$ cat config.mk
export PLATFORM = asap7
export DESIGN_NAME = ctrl_regfile
export DESIGN_NICKNAME = d
export VERILOG_FILES = /design/src/rtl/ctrl_regfile.sv
export SDC_FILE = /design/constraint.sdc
export NUM_CORES = 1
export LEC_CHECK = 0
export ABC_AREA = 1
export BUFFER_PORTS_ARGS = -buffer_cell BUFx2_ASAP7_75t_R
export CAP_MARGIN = 20
export CORE_MARGIN = 1
export CORE_UTILIZATION = 35
export CORNER = TC
export DETAILED_ROUTE_END_ITERATION = 8
export PLACE_DENSITY_LB_ADDON = 0.08
export REMOVE_ABC_BUFFERS = 1
export SLEW_MARGIN = 20
export SYNTH_ARGS = -nofsm -noshare
export SYNTH_HDL_FRONTEND = slang
export SYNTH_SLANG_ARGS = --single-unit
$ cat constraint.sdc
# times in ps, capacitances in fF
create_clock -name clk -period 639 [get_ports clk]
set_input_delay 127.8 -clock clk [delete_from_list [all_inputs] [get_ports clk]]
set_output_delay 127.8 -clock clk [all_outputs]
set_load 5 [all_outputs]
$ cat src/rtl/ctrl_regfile.sv
// Result/error register files for the sample rate converter controller.
// Accumulates MAC products per slot and saturates finished sums into a valid/ready output stage.
module ctrl_regfile #(
   parameter int WIDTH = 3,
   parameter int DW    = 16,
   parameter int GW    = 4
) (
   input  logic                 clk,
   input  logic                 rst,
   input  logic                 en_init,
   input  logic                 en_load,
   input  logic                 out_smp,
   input  logic [WIDTH-1:0]     ares,
   input  logic [WIDTH-1:0]     aerr,
   input  logic [DW+GW-1:0]     mac_in,
   input  logic [DW-1:0]        err_in,
   output logic [DW+GW-1:0]     res_rdata,
   output logic [DW-1:0]        err_rdata,
   output logic [DW-1:0]        out_data,
   output logic                 out_valid,
   input  logic                 out_ready,
   output logic                 ovf
);

   localparam int ACC_W = DW + GW;
   localparam int DEPTH = 2 ** WIDTH;

   typedef enum logic [1:0] {
      MODE_IDLE    = 2'b00,
      MODE_LOAD    = 2'b01,
      MODE_INIT    = 2'b10,
      MODE_ILLEGAL = 2'b11
   } mode_e;

   mode_e            mode;
   logic [ACC_W-1:0] res_mem [DEPTH];
   logic [DW-1:0]    err_mem [DEPTH];
   logic [ACC_W-1:0] sum;
   logic [DW-1:0]    sum_sat;
   logic             out_evt;
   logic             hold_free;

   assign mode      = mode_e'({en_init, en_load});
   assign sum       = res_mem[ares] + mac_in;
   assign out_evt   = (mode == MODE_LOAD) && out_smp;
   assign hold_free = !out_valid || out_ready;

   // In range exactly when every bit above the DW-1 sign bit matches it.
   // NOTE: sum_sat is assigned on every path so no latch is inferred.
   always_comb begin
      sum_sat = sum[DW-1:0];
      if (!(&sum[ACC_W-1:DW-1]) && (|sum[ACC_W-1:DW-1]))
         sum_sat = sum[ACC_W-1] ? {1'b1, {(DW-1){1'b0}}} : {1'b0, {(DW-1){1'b1}}};
   end

   // NOTE: state uses non-blocking assignments so every read sees pre-edge values.
   always_ff @(posedge clk) begin
      if (rst) begin
         // NOTE: both files are cleared on reset because partial sums must restart from 0.
         for (int i = 0; i < DEPTH; i++) begin
            res_mem[i] <= '0;
            err_mem[i] <= '0;
         end
         res_rdata <= '0;
         err_rdata <= '0;
         out_data  <= '0;
         out_valid <= 1'b0;
         ovf       <= 1'b0;
      end else begin
         res_rdata <= res_mem[ares];
         err_rdata <= err_mem[aerr];

         case (mode)
            MODE_INIT: begin
               res_mem[ares] <= '0;
               err_mem[aerr] <= err_in;
            end
            MODE_LOAD: begin
               res_mem[ares] <= out_smp ? '0 : sum;
               err_mem[aerr] <= err_in;
            end
            default: ;
         endcase

         if (out_evt && hold_free) begin
            out_data  <= sum_sat;
            out_valid <= 1'b1;
         end else if (out_valid && out_ready) begin
            out_valid <= 1'b0;
         end

         if (out_evt && !hold_free)
            ovf <= 1'b1;
      end
   end

endmodule
==> results of run 1 <==
## worst reg2reg max path: cells and delay by family, from the launching register on
kind / cells / stage delay (ps)
and+or+nand+nor: 5 / 100
adders and majority gates: 1 / 31
xor gates and xnor gates: 1 / 33
buffers and inverters: 2 / 40
AOI/OAI and AO/OA: 7 / 198
DFF: 1 / 51
## state kept, by name, summed over array words and instances, names as in the netlist
name,count
res_rdata,20
err_mem,128
out_valid,1
out_data,16
res_mem,160
err_rdata,16
ovf,1
## metrics by stage
stage          area, µm²    util
2_1_floorplan      234.9       -
3_3_place_gp       253.9  0.3611
3_5_place_dp       253.9  0.3611
4_1_cts            262.8  0.3739
5_1_grt            262.8  0.3739
6_report           262.8  0.3739
## layout make-up
| type | count | share of cell area |
|---|---|---|
| well taps | 246 | 0.02729 |
| flip-flops and latches | 342 | 0.3794 |
| repair buffers | 142 | 0.04488 |
| clock buffers | 31 | 0.03195 |
| multi-input cells | 1056 | 0.4459 |
| inverters | 404 | 0.06834 |
| clock inverters | 6 | 0.002163 |
## power by group through the flow
stage | Sequential, W | Combinational, W | Clock, W
floorplan | 0.000674 | 0.0000850 | 0
global placement | 0.000675 | 0.000141 | 0
detailed placement | 0.000675 | 0.000141 | 0
CTS | 0.000654 | 0.000141 | 0.000526
global route | 0.000651 | 0.000147 | 0.000544
finish | 0.000653 | 0.000140 | 0.000519
## metal layers
metal	wire, µm	track usage
M5	115	0.01185
M7	0	0
M6	0	0
M2	2762	0.2236
M3	3421	0.2081
M4	410	0.01764
## synth_stat cells (3+ instances only)
master and count:
AND2x2 34, AND3x1 12, AO21x1 60, AO221x1 5
AO22x1 99, AO32x1 180, AOI21x1 101, BUFx12f 14
BUFx2 91, BUFx3 3, BUFx4f 4, BUFx6f 11
DFFHQNx1 342, INVx1 397, INVx2 5, MAJx2 4
NAND2x1 87, NAND2x2 10, NAND3x1 9, NOR2x1 169
NOR2x2 15, NOR3x1 7, OA211x2 3, OA21x2 95
OAI21x1 97, OAI22x1 15, OR2x2 3, XNOR2x1 3
XNOR2x2 9, XOR2x2 23
## cells by family after synthesis
logic type | share of synthesized area
AO/OA/AOI/OAI | 0.3073
XOR/XNOR | 0.02425
adder cells (fa/ha/maj) | 0.002942
AND/OR/NAND/NOR | 0.1386
buffers and inverters | 0.1244
flip-flops | 0.4025
## worst paths after layout
check	cells past startpoint	slack [ps]	to	start
max	18	93	out_data[5]	ares[0]
min	1	56	res_mem[0][13]	res_mem[0][13]
max reg2reg	16	164	out_data[9]	res_mem[7][1]
min reg2reg	1	56	res_mem[0][13]	res_mem[0][13]
==> impl_metrics.env, run 1 <==
export IMPL_dieArea_um2=818.3
export IMPL_crit_top_cell="AOI21x1"
export IMPL_synth_area_um2=247.8
export IMPL_die_y_um=28.61
export IMPL_layout_common_cells="396 x INVx1, 342 x DFFHQNx1, 180 x AO32x1"
export IMPL_hold_violations=0
export IMPL_swShare=0.2584
export IMPL_wl_per_cell_um=3.013
export IMPL_postCtsSetupBuffers=0
export IMPL_coreArea_um2=703.0
export IMPL_power_frac_comb=0.107
export IMPL_fillCellCount=3501
export IMPL_firstDrtPassIters=7
export IMPL_cp_top_family="compound AO/OA/AOI/OAI gates"
export IMPL_syn_avg_cell_area_um2=0.1286
export IMPL_final_common_cell="INVx1"
export IMPL_cts_resized=0
export IMPL_cp_end_kind="register"
export IMPL_antenna_diode_count=0
export IMPL_grt_max_degree=63
export IMPL_ir_worst_vdd_v=0.002570
export IMPL_synthDistinctLibCells=42
export IMPL_yosys_area_top_type="DFFHQNx1"
export IMPL_cts_buffer_depth=3
export IMPL_route_detailed_drc=0
export IMPL_h_tree_depth=1
export IMPL_relSlewSlack=0.2843
export IMPL_row_count=98
export IMPL_gp_congestion=0.5631
export IMPL_root_buffer="BUFx8"
export IMPL_setup_viol=0
export IMPL_fmax_mhz=1832
export IMPL_hold_class="register to register"
export IMPL_async_flop_share=0
export IMPL_grt_setup_unrepaired="false"
export IMPL_p_int_w=0.0009730
export IMPL_tritoncts="done"
export IMPL_detail_route_antenna_nets=0
export IMPL_synthFlopType="DFFHQNx1"
export IMPL_finalSetupTns_ps=0
export IMPL_syn_to_final_growth_pct=6.085
export IMPL_min_period_ps=546.0
export IMPL_layout_worst_path_cycle_share=0.8544
export IMPL_place_ws_ps=13.15
export IMPL_finalNonFillerCells=2227
export IMPL_initial_utilization=0.3524
export IMPL_path_max_fanout=38
export IMPL_setup_ws_ps=93.04
export IMPL_dpl_cell_count=2190
export IMPL_fin_nets=2016
export IMPL_yosysTopAreaCellShare=0.4025
export IMPL_clkSinkCount=342
export IMPL_cp_cell_sequence="BUFx4 > INVx11 > BUFx3 > NOR2x1 > OAI21x1 > AOI21x1 > NOR2x2 > XOR2x2 > NOR2x2 > NAND2x2 > INVx2 > AND2x2 > AOI21x1 > XOR2x2 > NAND2x2 > NOR2x1 > OA21x2 > AOI21x1"
export IMPL_cpPeakStageDelay_ps=61
export IMPL_grt_pass1_vias=15288
export IMPL_start_kind="input port"
export IMPL_worst_path_max_delay_cell="OA21x2"
export IMPL_routed_via_density=7.699
export IMPL_leakagePower_nw=229.8
export IMPL_multi_input_area_um2=117.2
export IMPL_drive_above_1_share=0.1964
export IMPL_ff_latch_area_um2=99.73
export IMPL_finalPower_w=0.001312
export IMPL_yosysSeqAreaShare=0.4025
export IMPL_grt_ovfl_total=0
export IMPL_ctsHoldBuffers=0
export IMPL_synth_cells=1927
export IMPL_drv_slew=0
export IMPL_crit_type="input port to register"
export IMPL_clkPwrFrac=0.396
export IMPL_power_switching_w=0.0003391
export IMPL_dieWidth_um=28.61
export IMPL_numCtsBuffers=21
export IMPL_tightest_slew_ps=229.0
export IMPL_timing_hold_ws_ps=56.22
export IMPL_num_io_pins=102
export IMPL_clk_latency_ps=95
export IMPL_io_buffers=101
export IMPL_synth_area_leaders="DFFHQNx1 40%, AO32x1 8.5%, INVx1 7.0%"
export IMPL_worstPathBufferInverterCount=4
export IMPL_track_usage=0.09573
export IMPL_worst_clock_skew_ps=10.29
export IMPL_seqPwrFrac=0.498
export IMPL_required_ps=712
export IMPL_ys_ff_latch=342
export IMPL_power_density_mw_per_mm2=4993
export IMPL_clkTransAtPathRegs_ps=16
export IMPL_num_vias=17145
export IMPL_outcome="completed"
export IMPL_grt_first_pass_wirelength_um=9658
export IMPL_postRouteWirelength_um=6710
export IMPL_critical_path_arrival_ps=619
export IMPL_drt_iter0_markers=365
export IMPL_maxCapViolCount=0
export IMPL_yosys_warnings=1
export IMPL_dp_hpwl_um=4384
No activity file was read; power rests on OpenSTA's default activity.
==> inputs of run 2 (changes only) <==
--- a/config.mk
+++ b/config.mk
@@ -8,6 +8,7 @@
 export ABC_AREA = 1
 export BUFFER_PORTS_ARGS = -buffer_cell BUFx2_ASAP7_75t_R
 export CAP_MARGIN = 20
+export CORE_ASPECT_RATIO = 0.8
 export CORE_MARGIN = 1
 export CORE_UTILIZATION = 35
 export CORNER = TC
==> impl_metrics.env, run 2 (synthesized netlist as in run 1, its figures left out) <==
export IMPL_outcome="completed"
export IMPL_num_vias=17352
export IMPL_clkPwrFrac=0.383
export IMPL_row_count=87
export IMPL_largestRegisters="res_mem x160, err_mem x128, res_rdata x20"
export IMPL_gp_congestion=0.5705
export IMPL_fin_nets=2013
export IMPL_p_int_w=0.0009446
export IMPL_dieWidth_um=31.75
export IMPL_min_period_ps=558.9
export IMPL_power_frac_comb=0.108
export IMPL_max_flop_register="res_mem"
export IMPL_numCtsBuffers=21
export IMPL_syn_to_final_growth_pct=5.532
export IMPL_path_max_fanout=30
export IMPL_coreArea_um2=697.7
export IMPL_grt_pass1_vias=15302
export IMPL_clkSinkCount=342
export IMPL_relSlewSlack=0.1280
export IMPL_route_m4_wl_um=483
export IMPL_hold_class="register to register"
export IMPL_drt_iter0_markers=357
export IMPL_cp_end_kind="register"
export IMPL_firstDrtPassIters=4
export IMPL_detail_route_antenna_nets=0
export IMPL_dp_hpwl_um=4375
export IMPL_maxCapViolCount=0
export IMPL_ctsHoldBuffers=0
export IMPL_setup_viol=0
export IMPL_drive_above_1_share=0.1951
export IMPL_power_density_mw_per_mm2=4908
export IMPL_io_buffers=101
export IMPL_worst_clock_skew_ps=9.707
export IMPL_postCtsSetupBuffers=0
export IMPL_ir_worst_vdd_v=0.001857
export IMPL_required_ps=718
export IMPL_route_detailed_drc=0
export IMPL_grt_setup_unrepaired="false"
export IMPL_swShare=0.2638
export IMPL_cts_resized=0
export IMPL_wirelength_m2_um=3042
export IMPL_postRouteWirelength_um=6529
export IMPL_root_buffer="BUFx8"
export IMPL_drv_slew=0
export IMPL_tritoncts="done"
export IMPL_die_y_um=25.80
export IMPL_clk_latency_ps=93
export IMPL_hold_violations=0
export IMPL_antenna_diode_count=0
export IMPL_grt_max_degree=151
export IMPL_wl_m3_um=2881
export IMPL_grt_first_pass_wirelength_um=9552
export IMPL_routed_via_density=7.902
export IMPL_crit_type="input port to register"
export IMPL_num_io_pins=102
export IMPL_wl_per_cell_um=2.973
export IMPL_track_usage=0.09418
export IMPL_largest_reg_flops=160
export IMPL_tightest_slew_ps=279.1
export IMPL_seqPwrFrac=0.509
export IMPL_power_switching_w=0.0003385
export IMPL_layout_common_cells="396 x INVx1, 342 x DFFHQNx1, 180 x AO32x1"
export IMPL_leakagePower_nw=228.9
export IMPL_fmax_mhz=1789
export IMPL_finalSetupTns_ps=0
export IMPL_layout_worst_path_cycle_share=0.8746
export IMPL_clkTransAtPathRegs_ps=17
export IMPL_cts_buffer_depth=3
export IMPL_start_kind="input port"
export IMPL_critical_path_arrival_ps=638
export IMPL_grt_ovfl_total=0
export IMPL_initial_utilization=0.3551
export IMPL_final_common_cell="INVx1"
export IMPL_dieArea_um2=819.0
export IMPL_finalPower_w=0.001283
export IMPL_h_tree_depth=1
run 2: cell count changes in the layout (fill, tap and decap cells not counted):
cell	change
BUFx2	+2
INVx3	+4
INVx5	-2
BUFx6f	-1
BUFx3	-4
CKINVDCx5p33	+1
BUFx10	-3
run 2: cell type report:
cell class	instances	area (µm²)
multi-input combinational	1056	117.2
fill	3547	436.2
clock inverter	9	0.9769
timing repair buffer	139	11.71
inverter	404	17.96
tap	218	6.357
sequential	342	99.73
clock buffer	28	7.523
run 2: critical path: stages:
cell and delay [ps]:
BUFx4 34, BUFx6f 37, NAND2x1 27, NAND2x1 17
NOR2x1 16, NOR2x1 24, NAND3x2 32, NAND2x1 14
OAI21x1 23, AOI21x1 28, OAI21x1 30, AOI21x1 20
OAI21x1 24, XOR2x1 44, NOR3x2 54, OAI21x1 32
AOI21x1 13
run 2: path summary, 6_finish.rpt:
| check | end | cells past startpoint | startpoint | slack, ps |
|---|---|---|---|---|
| worst max register to register | out_data[7] | 15 | res_mem[1][2] | 161 |
| worst min-delay path | res_mem[2][12] | 1 | res_mem[2][12] | 56 |
| worst min register to register | res_mem[2][12] | 1 | res_mem[2][12] | 56 |
| worst max-delay path | out_data[7] | 17 | ares[0] | 80 |
run 2: metal layers:
metal | up-vias | global-route usage
M1 | 6518 | -
M2 | 9814 | 0.2567
M3 | 906 | 0.1738
M4 | 112 | 0.01767
M5 | 2 | 0.01160
M6 | 0 | 0
M7 | - | 0
run 2: power groups by stage:
stage	Combinational, W	Sequential (W)	Clock (W)
after floorplan	0.0000850	0.000674	0
after global placement	0.000140	0.000675	0
after detailed placement	0.000140	0.000675	0
after CTS	0.000140	0.000654	0.000500
after global routing	0.000146	0.000652	0.000517
final	0.000139	0.000653	0.000491
run 2: stage by stage:
stage	worst slack, ps	hold slack (ps)	std cells	util	instance area [µm²]
3_3_place_gp	5.679	55.85	2159	0.3626	253.0
3_5_place_dp	3.295	55.53	2159	0.3626	253.0
6_report	80.14	55.93	2196	0.3748	261.5
5_1_grt	59.62	57.08	2196	0.3748	261.5
4_1_cts	95.26	55.95	2196	0.3748	261.5
2_1_floorplan	96.08	53.73	1802	-	234.9
